File: config.mk
export PLATFORM = asap7
export DESIGN_NAME = img_filter_pipe
export DESIGN_NICKNAME = d
export VERILOG_FILES = /design/src/rtl/img_filter_pipe.sv
export SDC_FILE = /design/constraint.sdc
export NUM_CORES = 1
export LEC_CHECK = 0
export ABC_AREA = 1
export BUFFER_PORTS_ARGS = -buffer_cell BUFx3_ASAP7_75t_R
export CORE_MARGIN = 1.2
export CORE_UTILIZATION = 53
export CORNER = TC
export CTS_CLUSTER_DIAMETER = 5
export DETAILED_ROUTE_END_ITERATION = 16
export PLACE_DENSITY = 0.82
export RECOVER_POWER = 50
export SETUP_SLACK_MARGIN = 10.0
export SLEW_MARGIN = 20
export SYNTH_ARGS = -nofsm -noshare
export SYNTH_HDL_FRONTEND = slang
export SYNTH_SLANG_ARGS = --single-unit
File: constraint.sdc
# times in ps, capacitances in fF
create_clock -name clk -period 660 [get_ports clk]
set_input_delay 132 -clock clk [delete_from_list [all_inputs] [get_ports clk]]
set_output_delay 132 -clock clk [all_outputs]
set_load 3 [all_outputs]
File: src/rtl/img_filter_pipe.sv
// ============================================================================
// img_filter_pipe
// ----------------------------------------------------------------------------
// Two-stage pixel filter between the frame-buffer read mux and the VGA RGB
// outputs. Inside a configurable on-screen window it applies bypass, mosaic,
// grayscale, invert or threshold. Pixels outside the window pass through
// unchanged. The filter mode and the threshold level are latched only at frame
// start (x_pixel==0 && y_pixel==0). Every output is registered, and the latency
// is exactly 2 cycles.
//
// Optional feature macro: IMG_FILTER_BORDER_EN
//   When this macro is defined, pixels on the outermost rows and columns of
//   the window are forced to solid white in every mode.
//
// Ports:
//   clk          pixel clock, one pixel per cycle
//   reset        asynchronous active-low reset
//   filter_sel   requested mode (0 bypass, 1 mosaic, 2 gray, 3 invert,
//                4 threshold, 5-7 bypass)
//   thresh       threshold level for mode 4, latched together with filter_sel
//   DE           display enable
//   x_pixel      screen x coordinate
//   y_pixel      screen y coordinate
//   r_in         input red channel
//   g_in         input green channel
//   b_in         input blue channel
//   DE_out       DE delayed by 2 cycles
//   x_out        x_pixel delayed by 2 cycles
//   y_out        y_pixel delayed by 2 cycles
//   r_out        filtered red channel
//   g_out        filtered green channel
//   b_out        filtered blue channel
//   mode_active  mode currently applied
// ============================================================================
module img_filter_pipe #(
    parameter int COLOR_W     = 4,
    parameter int IMG_WIDTH   = 160,
    parameter int IMG_HEIGHT  = 120,
    parameter int WIN_X0      = 320,
    parameter int WIN_Y0      = 240,
    parameter int SCALE_SHIFT = 1,
    parameter int BLOCK_SHIFT = 3
) (
    input  logic               clk,
    input  logic               reset,
    input  logic [2:0]         filter_sel,
    input  logic [COLOR_W-1:0] thresh,
    input  logic               DE,
    input  logic [9:0]         x_pixel,
    input  logic [9:0]         y_pixel,
    input  logic [COLOR_W-1:0] r_in,
    input  logic [COLOR_W-1:0] g_in,
    input  logic [COLOR_W-1:0] b_in,
    output logic               DE_out,
    output logic [9:0]         x_out,
    output logic [9:0]         y_out,
    output logic [COLOR_W-1:0] r_out,
    output logic [COLOR_W-1:0] g_out,
    output logic [COLOR_W-1:0] b_out,
    output logic [2:0]         mode_active
);

    localparam int LX_W  = (IMG_WIDTH  > 1) ? $clog2(IMG_WIDTH)  : 1;
    localparam int LY_W  = (IMG_HEIGHT > 1) ? $clog2(IMG_HEIGHT) : 1;
    localparam int BX_W  = LX_W - BLOCK_SHIFT;
    // Round up so that a partial last block still has its own buffer entry.
    localparam int NBLK  = (IMG_WIDTH + (1 << BLOCK_SHIFT) - 1) >> BLOCK_SHIFT;
    localparam int PIX_W = 3 * COLOR_W;

    localparam logic [9:0] X_LO = 10'(WIN_X0);
    localparam logic [9:0] X_HI = 10'(WIN_X0 + (IMG_WIDTH << SCALE_SHIFT) - 1);
    localparam logic [9:0] Y_LO = 10'(WIN_Y0);
    localparam logic [9:0] Y_HI = 10'(WIN_Y0 + (IMG_HEIGHT << SCALE_SHIFT) - 1);
    localparam logic [9:0]      SUB_MASK = 10'((1 << SCALE_SHIFT) - 1);
    localparam logic [LX_W-1:0] LX_BMASK = LX_W'((1 << BLOCK_SHIFT) - 1);
    localparam logic [LY_W-1:0] LY_BMASK = LY_W'((1 << BLOCK_SHIFT) - 1);

    localparam logic [2:0] MODE_MOSAIC = 3'd1;
    localparam logic [2:0] MODE_GRAY   = 3'd2;
    localparam logic [2:0] MODE_INVERT = 3'd3;
    localparam logic [2:0] MODE_THRESH = 3'd4;

    // Stage 1 registers
    logic              s1_win_q,  s1_win_d;
    logic [LX_W-1:0]   s1_lx_q,   s1_lx_d;
    logic [LY_W-1:0]   s1_ly_q,   s1_ly_d;
    logic              s1_sub0_q, s1_sub0_d;   // first screen pixel of a local pixel
    logic [PIX_W-1:0]  s1_pix_q,  s1_pix_d;
    logic              s1_de_q,   s1_de_d;
    logic [9:0]        s1_x_q,    s1_x_d;
    logic [9:0]        s1_y_q,    s1_y_d;
`ifdef IMG_FILTER_BORDER_EN
    logic              s1_edge_q, s1_edge_d;
`endif

    // Frame-synchronous mode state and the mosaic hold register
    logic [2:0]         mode_q,   mode_d;
    logic [COLOR_W-1:0] thresh_q, thresh_d;
    logic [PIX_W-1:0]   hold_q,   hold_d;

    // Stage 2 output registers
    logic [PIX_W-1:0]  out_pix_q, out_pix_d;
    logic              de_out_q,  de_out_d;
    logic [9:0]        x_out_q,   x_out_d;
    logic [9:0]        y_out_q,   y_out_d;

    // Mosaic block buffer
    logic [PIX_W-1:0]  buf_mem [0:NBLK-1];
    logic              buf_we_s;

    logic [9:0]         dx_s, dy_s;
    logic               in_win_s;
    logic [COLOR_W-1:0] r1_s, g1_s, b1_s;
    logic [COLOR_W+1:0] gray_sum_s;
    logic [COLOR_W-1:0] gray_s;
    logic [BX_W-1:0]    bx_s;
    logic               cap_row_s, cap_pix_s;
    logic [PIX_W-1:0]   filt_s;

    // Stage 1: window decode, local coordinates and mode latch at frame start
    always_comb begin
        dx_s      = x_pixel - X_LO;
        dy_s      = y_pixel - Y_LO;
        in_win_s  = DE && (x_pixel >= X_LO) && (x_pixel <= X_HI)
                       && (y_pixel >= Y_LO) && (y_pixel <= Y_HI);
        s1_win_d  = in_win_s;
        s1_lx_d   = LX_W'(dx_s >> SCALE_SHIFT);
        s1_ly_d   = LY_W'(dy_s >> SCALE_SHIFT);
        s1_sub0_d = ((dx_s & SUB_MASK) == 10'd0);
        s1_pix_d  = {r_in, g_in, b_in};
        s1_de_d   = DE;
        s1_x_d    = x_pixel;
        s1_y_d    = y_pixel;
`ifdef IMG_FILTER_BORDER_EN
        s1_edge_d = in_win_s && ((x_pixel == X_LO) || (x_pixel == X_HI) ||
                                 (y_pixel == Y_LO) || (y_pixel == Y_HI));
`endif
        if ((x_pixel == 10'd0) && (y_pixel == 10'd0)) begin
            mode_d   = filter_sel;
            thresh_d = thresh;
        end else begin
            mode_d   = mode_q;
            thresh_d = thresh_q;
        end
    end

    // Stage 2: filter arithmetic, mosaic capture/replay and output selection
    always_comb begin
        {r1_s, g1_s, b1_s} = s1_pix_q;
        // r + 2g + b fits in COLOR_W+2 bits, so the sum cannot overflow.
        gray_sum_s = {2'b00, r1_s} + {1'b0, g1_s, 1'b0} + {2'b00, b1_s};
        gray_s     = gray_sum_s[COLOR_W+1:2];
        bx_s       = s1_lx_q[LX_W-1:BLOCK_SHIFT];
        cap_row_s  = ((s1_ly_q & LY_BMASK) == {LY_W{1'b0}});
        cap_pix_s  = cap_row_s && ((s1_lx_q & LX_BMASK) == {LX_W{1'b0}}) && s1_sub0_q;
        // Captures track the window in every mode, so the buffer is always current.
        buf_we_s   = s1_win_q && cap_pix_s;
        if (buf_we_s) begin
            hold_d = s1_pix_q;
        end else begin
            hold_d = hold_q;
        end

        case (mode_q)
            MODE_MOSAIC: begin
                if (cap_pix_s) begin
                    filt_s = s1_pix_q;
                end else if (cap_row_s) begin
                    filt_s = hold_q;
                end else begin
                    filt_s = buf_mem[bx_s];
                end
            end
            MODE_GRAY:   filt_s = {gray_s, gray_s, gray_s};
            MODE_INVERT: filt_s = ~s1_pix_q;
            MODE_THRESH: filt_s = (gray_s >= thresh_q) ? {PIX_W{1'b1}} : {PIX_W{1'b0}};
            default:     filt_s = s1_pix_q;
        endcase

        if (s1_win_q) begin
            out_pix_d = filt_s;
        end else begin
            out_pix_d = s1_pix_q;
        end
`ifdef IMG_FILTER_BORDER_EN
        if (s1_edge_q) begin
            out_pix_d = {PIX_W{1'b1}};
        end else begin
            out_pix_d = out_pix_d;
        end
`endif
        de_out_d = s1_de_q;
        x_out_d  = s1_x_q;
        y_out_d  = s1_y_q;
    end

    // Pipeline, mode and hold registers with asynchronous clear
    always_ff @(posedge clk or negedge reset) begin
        if (!reset) begin
            s1_win_q  <= 1'b0;
            s1_lx_q   <= {LX_W{1'b0}};
            s1_ly_q   <= {LY_W{1'b0}};
            s1_sub0_q <= 1'b0;
            s1_pix_q  <= {PIX_W{1'b0}};
            s1_de_q   <= 1'b0;
            s1_x_q    <= 10'd0;
            s1_y_q    <= 10'd0;
`ifdef IMG_FILTER_BORDER_EN
            s1_edge_q <= 1'b0;
`endif
            mode_q    <= 3'd0;
            thresh_q  <= {COLOR_W{1'b0}};
            hold_q    <= {PIX_W{1'b0}};
            out_pix_q <= {PIX_W{1'b0}};
            de_out_q  <= 1'b0;
            x_out_q   <= 10'd0;
            y_out_q   <= 10'd0;
        end else begin
            s1_win_q  <= s1_win_d;
            s1_lx_q   <= s1_lx_d;
            s1_ly_q   <= s1_ly_d;
            s1_sub0_q <= s1_sub0_d;
            s1_pix_q  <= s1_pix_d;
            s1_de_q   <= s1_de_d;
            s1_x_q    <= s1_x_d;
            s1_y_q    <= s1_y_d;
`ifdef IMG_FILTER_BORDER_EN
            s1_edge_q <= s1_edge_d;
`endif
            mode_q    <= mode_d;
            thresh_q  <= thresh_d;
            hold_q    <= hold_d;
            out_pix_q <= out_pix_d;
            de_out_q  <= de_out_d;
            x_out_q   <= x_out_d;
            y_out_q   <= y_out_d;
        end
    end

    // Block buffer write; contents are don't-care after reset
    always_ff @(posedge clk) begin
        if (buf_we_s) begin
            buf_mem[bx_s] <= s1_pix_q;
        end
    end

    assign {r_out, g_out, b_out} = out_pix_q;
    assign DE_out      = de_out_q;
    assign x_out       = x_out_q;
    assign y_out       = y_out_q;
    assign mode_active = mode_q;

endmodule
==> results of run 1 <==
==> logic make-up (layout without fill, tap and decap cells) <==
logic type | after synthesis | after routing | synth area share [%]
AOI/OAI and AO/OA | 498 | 498 | 21.52
xor gates and xnor gates | 6 | 6 | 0.4079
adders and majority gates | 5 | 5 | 0.4017
buffers and inverters | 271 | 295 | 8.640
DFF | 330 | 330 | 44.13
other | 1 | 90 | 0.01854
and+or+nand+nor | 653 | 653 | 24.89
==> synth_stat cells, types with 3 or more instances <==
| cell type | number |
|---|---|
| AOI22x1_ASAP7_75t_R | 6 |
| INVx1_ASAP7_75t_R | 128 |
| DFFASRHQNx1_ASAP7_75t_R | 90 |
| AOI21x1_ASAP7_75t_R | 99 |
| NAND2x1_ASAP7_75t_R | 53 |
| XNOR2x2_ASAP7_75t_R | 3 |
| BUFx3_ASAP7_75t_R | 27 |
| BUFx6f_ASAP7_75t_R | 18 |
| BUFx12f_ASAP7_75t_R | 14 |
| OR3x1_ASAP7_75t_R | 7 |
| DFFHQNx1_ASAP7_75t_R | 240 |
| BUFx2_ASAP7_75t_R | 83 |
| NOR2x1_ASAP7_75t_R | 489 |
| AND2x2_ASAP7_75t_R | 17 |
| OR4x1_ASAP7_75t_R | 5 |
| AO21x1_ASAP7_75t_R | 260 |
| XOR2x2_ASAP7_75t_R | 3 |
| OAI21x1_ASAP7_75t_R | 125 |
| OR2x2_ASAP7_75t_R | 21 |
| NAND3x1_ASAP7_75t_R | 15 |
| FAx1_ASAP7_75t_R | 4 |
| AND3x1_ASAP7_75t_R | 40 |
| OA21x2_ASAP7_75t_R | 5 |
==> metrics by stage <==
stage | total power [mW] | util [%] | hold slack [ps] | cell area, µm²
floorplan | 0.6863 | - | 46.63 | 239.8
finish | 1.249 | 57.09 | 31.16 | 249.3
CTS | 1.251 | 57.17 | 25.86 | 249.7
global placement | 0.7149 | 54.37 | 46.76 | 237.4
global route | 1.275 | 57.09 | 24.54 | 249.3
detailed placement | 0.7164 | 54.37 | 46.91 | 237.4
==> how the worst max path moves through the flow <==
stage / startpoint / to / slack [ps] / cells past startpoint
2_1_floorplan: s1_pix_q[10]$_DFF_PN0_ / out_pix_q[0]$_DFF_PN0_ / 184 / 12
3_3_place_gp: s1_pix_q[10]$_DFF_PN0_ / out_pix_q[6]$_DFF_PN0_ / 150 / 11
3_5_place_dp: s1_pix_q[10]$_DFF_PN0_ / out_pix_q[2]$_DFF_PN0_ / 137 / 11
4_1_cts: s1_pix_q[10]$_DFF_PN0_ / out_pix_q[6]$_DFF_PN0_ / 132 / 11
5_1_grt: s1_x_q[2]$_DFF_PN0_ / buf_mem[8][11]$_DFFE_PP_ / 58 / 7
6_report: s1_x_q[2]$_DFF_PN0_ / buf_mem[14][1]$_DFFE_PP_ / 74 / 7
==> flip-flops by register name (all words and copies together) (netlist names) <==
name,count
de_out_d,1
hold_q,12
thresh_q,4
s1_y_q,10
y_out,10
s1_win_q,1
s1_x_q,10
DE_out,1
out_pix_q,12
x_out,10
s1_sub0_q,1
s1_pix_q,12
mode_active,3
buf_mem,240
s1_lx_q,3
==> cells in the final DEF, fill, tap and decap left out, types with 5 or more instances in the layout <==
cell type	instances
AND2x2_ASAP7_75t_R	17
OR4x1_ASAP7_75t_R	5
OR2x2_ASAP7_75t_R	21
AOI21x1_ASAP7_75t_R	99
BUFx8_ASAP7_75t_R	44
INVx3_ASAP7_75t_R	6
DFFASRHQNx1_ASAP7_75t_R	90
DFFHQNx1_ASAP7_75t_R	240
NOR2x1_ASAP7_75t_R	490
INVx1_ASAP7_75t_R	126
NAND2x1_ASAP7_75t_R	54
AOI22x1_ASAP7_75t_R	6
OAI21x1_ASAP7_75t_R	125
BUFx2_ASAP7_75t_R	82
BUFx4_ASAP7_75t_R	5
AO21x1_ASAP7_75t_R	260
BUFx4f_ASAP7_75t_R	5
BUFx3_ASAP7_75t_R	12
OR3x1_ASAP7_75t_R	7
OA21x2_ASAP7_75t_R	5
NAND3x1_ASAP7_75t_R	15
AND3x1_ASAP7_75t_R	40
TIEHIx1_ASAP7_75t_R	90
==> layout make-up <==
class / instances / share of cell area (%)
Clock buffer: 69 / 4.415
Clock inverter: 9 / 0.5029
Inverter: 129 / 2.304
Multi-Input combinational cell: 1162 / 44.63
Sequential cell: 330 / 41.75
Tap cell: 154 / 1.801
Tie cell: 90 / 1.579
Timing Repair Buffer: 88 / 3.017
==> power groups by stage <==
stage	Clock (mW)	Sequential (mW)	Combinational [mW]
after global placement	0	0.584	0.131
after CTS	0.550	0.568	0.133
final	0.548	0.568	0.133
after detailed placement	0	0.584	0.132
after floorplan	0	0.582	0.104
after global routing	0.569	0.568	0.139
==> routing by layer <==
layer | vias up | global-route usage (%)
M1 | 5698 | -
M2 | 8021 | 21.49
M3 | 809 | 20.01
M4 | 137 | 2.082
M5 | 0 | 1.975
M6 | 0 | 0
M7 | - | 0
==> run_results.csv, run 1 <==
group,metric,value,unit
status,run_status,"finished with violations",
status,violations,"slew limit",
die,die_width,23.50,µm
final_layout,finalNetCount,1890,
route,top_metal_used,"M5",
min_path,worst_hold_path.num_cells,1,
worst_setup_path,timing.critical_path.max_delay_family,"simple AND/OR/NAND/NOR gates",
route,routed-wl-m4,418,µm
min_path,worstHoldPathType,"input port to flop",
cts,tritoncts,"done",
timing,timing.final.crit_share,88.78,%
global_route,grt_overflow,0,
final_layout,area_growth,5.686,%
global_route,grt_start_max_net_pins,139,
final_layout,multi_input_logic_area,111.3,µm²
cts,insertion_delay,103,ps
placed_design,dp_slack,137.4,ps
worst_setup_path,critPathMostFrequentCell,"NOR2x1_ASAP7_75t_R",
route,finalWirelength,4350,µm
worst_setup_path,worstRegToRegCells,7,
final_layout,n_antenna_cell,0,
final_layout,fill_cells,2078,
die,core_region_area,436.7,µm²
yosys,ys_types,33,
worst_setup_path,crit_start_category,"flop",
timing,worst_clock_skew,9.541,ps
cts,cts_hold_repair.buffers,0,
yosys,synth_largest_area_cell,"DFFHQNx1_ASAP7_75t_R",
worst_setup_path,path_max_fanout,44,
die,row_count,77,
timing,worst_slew_pin_slew,362.6,ps
route,route.layer.m2.wl,1593,µm
yosys,async_flop_share,27.27,%
route,via_density_per_instance,7.221,
global_route,first_global_vias,13690,
placed_design,hpwl_reported_at_the_end_of_detailed_placement,2771,µm
yosys,synthTopCellsByArea,"DFFHQNx1_ASAP7_75t_R (30%), NOR2x1_ASAP7_75t_R (18%), DFFASRHQNx1_ASAP7_75t_R (14%), AO21x1_ASAP7_75t_R (9.6%), OAI21x1_ASAP7_75t_R (6.2%)",
final_layout,drive_above_1_share,11.83,%
worst_setup_path,worstReg2RegStart,"s1_x_q[2]$_DFF_PN0_",
timing,finalWorstPathRequiredPeriod,585.9,ps
worst_setup_path,crit_chain,"NAND2x2 > NOR3x2 > NAND2x1 > NOR2x1 > AND3x1 > NOR2x1 > AO21x1",
cts,tritoncts.num_buffers,43,
cts,cts_sinks,330,
yosys,netlist_instances,1764,
worst_setup_path,worstPathBufferInverterCount,0,
power_and_ir_drop,p_seq_share,45.5,%
power_and_ir_drop,cellInternalPower,928.8,µW
cts,clock_tree.root_cell,"BUFx4_ASAP7_75t_R",
placed_design,placement.io_buffers,77,
worst_setup_path,criticalPathCategory,"flop to flop",
power_and_ir_drop,max-vdd-ir-drop,2194,µV
placed_design,placed_cells,1951,
yosys,syn_avg_cell_area,0.1337,µm²
worst_setup_path,crit_path_max_incr_delay,171,ps
route,drt_first_pass_iters,4,
cts,post-cts-setup-buffers,0,
power_and_ir_drop,power.combinational.fraction,10.6,%
yosys,mapped_area,235.9,µm²
route,remaining_drc_errors,0,
run,maxCapViolCount,0,
route,final_antenna_net_count,0,
timing,max_freq,1707,MHz
global_route,grt_pass1_wl,6886,µm
timing,slew_margin_rel,-13.32,%
timing,slew_violations,44,
route,m3_wirelength,2225,µm
route,wl_per_cell,2.142,µm
min_path,worst_hold_startpoint,"b_in[3]",
yosys,postSynthRegisterBits,330,
final_layout,register_area,104.1,µm²
die,initial_core_utilization,54.02,%
global_route,gr-usage-all-layers,9.383,%
yosys,sequential_fraction_of_the_synthesis_area,44.13,%
timing,setup_ws,74.06,ps
route,drt_iter0_markers,275,
cts,largest_buffer_count_on_any_clock_path,3,
power_and_ir_drop,power_switching_share,25.60,%
power_and_ir_drop,p_sw,319.6,µW
die,top_level_ports,78,
min_path,holdPathEnd,"s1_pix_q[3]$_DFF_PN0_",
yosys,yosys_warnings,1,
cts,clock_slew_seen_by_the_registers_of_the_worst_setup_and_hold_paths,16,ps
die,area_of_the_die,552.2,µm²
die,fp.dieH,23.50,µm
final_layout,finish.cell_count_without_fillers,2031,
worst_setup_path,worst_setup_path_end_kind,"flop",
cts,cts-resized-gates,0,
placed_design,place.gp.congestion,0.5590,
worst_setup_path,timing.rr.end,"buf_mem[14][1]$_DFFE_PP_",
timing,grt_setup_unrepaired,"false",
worst_setup_path,slowest_stage,"NOR2x1_ASAP7_75t_R",
power_and_ir_drop,clock_power_share,43.9,%
timing,final-hold-violation-count,0,
power_and_ir_drop,p_per_area,5008,mW/mm²
worst_setup_path,reg2reg_slack,74,ps
route,routed-via-count,14670,
power_and_ir_drop,leak_pwr,195.0,nW
timing,setup_viol_count_final,0,
worst_setup_path,cp.required,750,ps
yosys,dominantRegCellSynth,"DFFHQNx1_ASAP7_75t_R",
worst_setup_path,worstPathArrival,676,ps
yosys,synth_top_area_share,29.66,%
timing,final.setup.tns,0,ps
cts,htreeDepth,2,
Note: power is estimated with default switching activity, not from simulation.
==> run 2: changes to the inputs <==
Clock period 660 ps to 635 ps, I/O delays scaled along.
==> run_results.csv, run 2 (synthesis gave the netlist of run 1 again) <==
group,metric,value,unit
status,run_status,"finished with violations",
status,violations,"slew limit",
timing,final-hold-violation-count,0,
power_and_ir_drop,total_power,1.294,mW
placed_design,hpwl_reported_at_the_end_of_detailed_placement,2837,µm
timing,timing.final.crit_share,90.45,%
worst_setup_path,slowest_stage,"NOR2x1_ASAP7_75t_R",
worst_setup_path,timing.critical_path.max_delay_family,"simple AND/OR/NAND/NOR gates",
cts,cts_hold_repair.buffers,0,
route,remaining_drc_errors,0,
worst_setup_path,crit_chain,"NAND2x2 > NOR3x1 > NAND2x2 > NOR2x1 > AND3x1 > NOR2x1 > AO21x1",
worst_setup_path,worstPathArrival,666,ps
die,initial_core_utilization,54.02,%
timing,worst_slew_pin_slew,357.2,ps
global_route,grt_start_max_net_pins,125,
final_layout,register_name_with_the_most_flops,"buf_mem",
route,finalWirelength,4380,µm
die,area_of_the_die,552.2,µm²
die,row_count,77,
final_layout,area_growth,5.315,%
timing,grt_setup_unrepaired,"false",
route,routed-via-count,14690,
placed_design,placement.io_buffers,77,
route,final_antenna_net_count,0,
route,m3_wirelength,2250,µm
route,drt_first_pass_iters,3,
cts,htreeDepth,2,
die,core_region_area,436.7,µm²
route,route.layer.m2.wl,1572,µm
worst_setup_path,path_max_fanout,44,
die,fp.dieH,23.50,µm
cts,largest_buffer_count_on_any_clock_path,3,
timing,final.setup.tns,0,ps
run,maxCapViolCount,0,
cts,cts_sinks,330,
timing,max_freq,1741,MHz
final_layout,post_route_standard_cell_area_excluding_fillers,248.5,µm²
worst_setup_path,worst_setup_path_end_kind,"flop",
cts,clock_tree.root_cell,"BUFx4_ASAP7_75t_R",
route,via_density_per_instance,7.241,
timing,slew_margin_rel,-11.63,%
cts,insertion_delay,101,ps
worst_setup_path,cp.required,727,ps
route,wl_per_cell,2.159,µm
timing,setup_ws,60.63,ps
worst_setup_path,worstPathBufferInverterCount,0,
worst_setup_path,crit_start_category,"flop",
timing,fin_worst_hold_slack,27.12,ps
die,top_level_ports,78,
final_layout,finalNetCount,1889,
final_layout,largest_reg_flops,240,
global_route,grt_overflow,0,
final_layout,drive_above_1_share,11.63,%
worst_setup_path,crit_path_max_incr_delay,162,ps
power_and_ir_drop,p_per_area,5209,mW/mm²
timing,finalWorstPathRequiredPeriod,574.4,ps
placed_design,dp_slack,109.9,ps
placed_design,placement.cell_area,237.5,µm²
power_and_ir_drop,leak_pwr,194.6,nW
cts,tritoncts,"done",
final_layout,fill_cells,2107,
global_route,grt_pass1_wl,6945,µm
die,die_width,23.50,µm
cts,cts-resized-gates,0,
cts,clock_slew_seen_by_the_registers_of_the_worst_setup_and_hold_paths,16,ps
global_route,first_global_vias,13620,
placed_design,place.gp.congestion,0.5594,
route,drt_iter0_markers,340,
route,routed-wl-m4,448,µm
final_layout,mostFrequentLayoutCell,"NOR2x1_ASAP7_75t_R",
power_and_ir_drop,max-vdd-ir-drop,2289,µV
timing,slew_violations,44,
final_layout,n_antenna_cell,0,
timing,setup_viol_count_final,0,
final_layout,layout_common_cells,"NOR2x1_ASAP7_75t_R (490), AO21x1_ASAP7_75t_R (260), DFFHQNx1_ASAP7_75t_R (240), INVx1_ASAP7_75t_R (128), OAI21x1_ASAP7_75t_R (125)",
global_route,gr-usage-all-layers,9.474,%
cts,tritoncts.num_buffers,42,
worst_setup_path,criticalPathCategory,"flop to flop",
min_path,worstHoldPathType,"input port to flop",
cts,post-cts-setup-buffers,0,
timing,worst_clock_skew,8.298,ps
[run 2: changes by cell type in the layout (fill, tap and decap cells not counted), sizes merged]
cell	before	now
INV	136	137
BUF	157	156
CKINVDC	2	0
[run 2: stage by stage]
step | utilization (%) | cells
finish | 56.89 | 2029
global route | 56.89 | 2029
CTS | 57.07 | 2028
detailed placement | 54.39 | 1952
global placement | 54.39 | 1952
floorplan | - | 1853
[run 2: power by group]
group	switching (mW)	total, mW	internal, mW
Combinational	0.0904	0.136	0.0450
Clock	0.227	0.568	0.341
Sequential	0.00704	0.591	0.584
Total	0.324	1.29	0.970
[run 2: final cells by class]
type | instances | area, µm² | share of cell area, %
clock buffers | 68 | 11.18 | 4.501
clock inverters | 8 | 0.5540 | 0.2230
inverters | 129 | 5.745 | 2.312
multi-input cells | 1162 | 111.2 | 44.76
flip-flops and latches | 330 | 104.1 | 41.90
well taps | 154 | 4.491 | 1.807
tie cells | 90 | 3.937 | 1.584
repair buffers | 88 | 7.246 | 2.916
[run 2: path summary, 6_finish.rpt]
| kind | depth (start not counted) | from | slack [ps] | endpoint |
|---|---|---|---|---|
| min in group asynchronous | 1 | reset | 73 | y_out[0]$_DFF_PN0_ |
| max in group asynchronous | 2 | reset | 384 | s1_pix_q[10]$_DFF_PN0_ |
| max | 7 | s1_x_q[2]$_DFF_PN0_ | 61 | buf_mem[15][2]$_DFFE_PP_ |
| min | 1 | r_in[0] | 27 | s1_pix_q[8]$_DFF_PN0_ |
| min reg2reg | 1 | s1_y_q[8]$_DFF_PN0_ | 44 | y_out[8]$_DFF_PN0_ |
| max reg2reg | 7 | s1_x_q[2]$_DFF_PN0_ | 61 | buf_mem[15][2]$_DFFE_PP_ |
[run 2: per-layer routing]
metal  GRT usage (%)  share of wire, %
M7                 0                 0
M6                 0                 0
M5             1.861               2.5
M4             1.784                10
M3             20.13                51
M2             22.20                36
==> run 3: changes to the inputs <==
Settings changed: CORE_ASPECT_RATIO set to 1.1.
==> run_results.csv, run 3 (synthesis gave the netlist of run 1 again) <==
group,metric,value,unit
route,remaining_drc_errors,0,
timing,setup_viol_count_final,0,
worst_setup_path,timing.rr.end,"buf_mem[11][6]$_DFFE_PP_",
final_layout,register_area,104.1,µm²
final_layout,layout_common_cells,"NOR2x1_ASAP7_75t_R (490), AO21x1_ASAP7_75t_R (260), DFFHQNx1_ASAP7_75t_R (240), INVx1_ASAP7_75t_R (126), OAI21x1_ASAP7_75t_R (125)",
route,final_antenna_net_count,0,
timing,finalWorstPathRequiredPeriod,580.2,ps
run,maxCapViolCount,0,
route,wl_per_cell,2.241,µm
final_layout,finalNetCount,1889,
worst_setup_path,crit_start_category,"flop",
power_and_ir_drop,clock_power_share,53.2,%
route,routed-via-count,14790,
timing,worst_slew_pin_slew,513.9,ps
worst_setup_path,criticalPathCategory,"flop to flop",
timing,final-hold-violation-count,0,
cts,cts-resized-gates,0,
power_and_ir_drop,max-vdd-ir-drop,3196,µV
worst_setup_path,path_depth,7,
worst_setup_path,path_max_fanout,44,
global_route,first_global_vias,13730,
power_and_ir_drop,cellInternalPower,1.148,mW
final_layout,register_name_with_the_most_flops,"buf_mem",
cts,tritoncts,"done",
global_route,grt_start_max_net_pins,80,
cts,post-cts-setup-buffers,0,
timing,max_freq,1724,MHz
worst_setup_path,crit_chain,"NAND2x2 > NOR3x1 > NAND2x2 > NOR2x1 > AND3x1 > NOR2x1 > AO21x1",
timing,slew_margin_rel,-60.58,%
cts,insertion_delay,97,ps
power_and_ir_drop,p_sw,422.3,µW
timing,final.setup.tns,0,ps
worst_setup_path,timing.critical_path.max_delay_family,"simple AND/OR/NAND/NOR gates",
final_layout,drive_above_1_share,11.73,%
global_route,gr-usage-all-layers,9.973,%
worst_setup_path,slowest_stage,"NOR2x1_ASAP7_75t_R",
status,run_status,"finished with violations",
worst_setup_path,worstPathBufferInverterCount,0,
worst_setup_path,critical_path.endpoint,"buf_mem[11][6]$_DFFE_PP_",
final_layout,n_antenna_cell,0,
final_layout,largest_reg_flops,240,
route,via_density_per_instance,7.258,
die,die_width,22.52,µm
route,drt_iter0_markers,314,
worst_setup_path,reg2reg_slack,55,ps
timing,timing.final.crit_share,91.36,%
timing,slew_violations,118,
timing,grt_setup_unrepaired,"false",
die,row_count,81,
worst_setup_path,worstReg2RegStart,"s1_x_q[2]$_DFF_PN0_",
final_layout,mostFrequentLayoutCell,"NOR2x1_ASAP7_75t_R",
power_and_ir_drop,power.combinational.fraction,9.0,%
final_layout,area_growth,8.906,%
cts,tritoncts.num_buffers,42,
placed_design,hpwl_reported_at_the_end_of_detailed_placement,2962,µm
die,fp.dieH,24.53,µm
cts,htreeDepth,2,
route,drt_first_pass_iters,4,
final_layout,multi_input_logic_area,111.2,µm²
die,area_of_the_die,552.3,µm²
cts,cts_hold_repair.buffers,0,
cts,clock_tree.root_cell,"BUFx8_ASAP7_75t_R",
placed_design,placement.io_buffers,77,
global_route,grt_overflow,0,
worst_setup_path,worst_setup_path_end_kind,"flop",
power_and_ir_drop,p_seq_share,37.8,%
status,violations,"slew limit",
route,finalWirelength,4565,µm
power_and_ir_drop,power_switching_share,26.90,%
final_layout,fill_cells,2041,
worst_setup_path,worstRegToRegCells,7,
placed_design,place.gp.congestion,0.5640,
die,initial_core_utilization,53.85,%
global_route,grt_pass1_wl,7212,µm
worst_setup_path,crit_path_max_incr_delay,161,ps
power_and_ir_drop,p_per_area,6111,mW/mm²
worst_setup_path,crit_start,"s1_x_q[2]$_DFF_PN0_",
power_and_ir_drop,total_power,1.570,mW
cts,largest_buffer_count_on_any_clock_path,3,
timing,worst_clock_skew,14.32,ps
worst_setup_path,cp.required,713,ps
min_path,worstHoldPathType,"input port to flop",
cts,clock_slew_seen_by_the_registers_of_the_worst_setup_and_hold_paths,13,ps
power_and_ir_drop,leak_pwr,204.7,nW
die,core_region_area,438.1,µm²
worst_setup_path,worstPathArrival,658,ps
die,top_level_ports,78,
cts,cts_sinks,330,
==> run 3: stage by stage <==
step | setup slack [ps] | hold WS (ps) | instances | util, % | area, µm²
after global placement | 128.0 | 46.67 | 1961 | 54.29 | 237.9
after global routing | 39.21 | 26.56 | 2037 | 58.64 | 256.9
after CTS | 107.9 | 26.31 | 2037 | 58.96 | 258.3
after detailed placement | 116.5 | 47.11 | 1961 | 54.29 | 237.9
final | 54.84 | 32.59 | 2037 | 58.64 | 256.9
after floorplan | 159.3 | 46.63 | 1853 | - | 239.8
==> run 3: final cells by class <==
type	count	area share [%]
inverters	129	2.236
well taps	162	1.839
multi-input cells	1162	43.28
flip-flops and latches	330	40.52
clock inverters	22	2.219
repair buffers	88	2.644
tie cells	90	1.532
clock buffers	54	5.731
==> run 3: per-layer routing <==
layer  global-route usage [%]  vias up  wire length, µm
M3                      21.19      784             2366
M5                      2.143        2              123
M2                      22.49     8179             1623
M6                          0        0                0
M7                          0        -                0
M4                      2.645      124              452
M1                          -     5696                -
==> run 3: power by group through the flow <==
stage | registers, mW | logic, mW | clock network (mW)
finish | 0.593 | 0.141 | 0.836
detailed placement | 0.607 | 0.138 | 0
global route | 0.593 | 0.147 | 0.863
global placement | 0.607 | 0.137 | 0
floorplan | 0.605 | 0.108 | 0
CTS | 0.594 | 0.138 | 0.838
==> run 3: how the worst min path moves through the flow <==
stage	start	end	slack, ps	cells past startpoint
6_report	DE	de_out_d$_DFF_PN0_	33	1
5_1_grt	y_pixel[1]	s1_y_q[1]$_DFF_PN0_	27	1
4_1_cts	y_pixel[1]	s1_y_q[1]$_DFF_PN0_	26	1
3_5_place_dp	s1_x_q[9]$_DFF_PN0_	x_out[9]$_DFF_PN0_	47	1
3_3_place_gp	s1_x_q[9]$_DFF_PN0_	x_out[9]$_DFF_PN0_	47	1
2_1_floorplan	de_out_d$_DFF_PN0_	DE_out$_DFF_PN0_	47	1
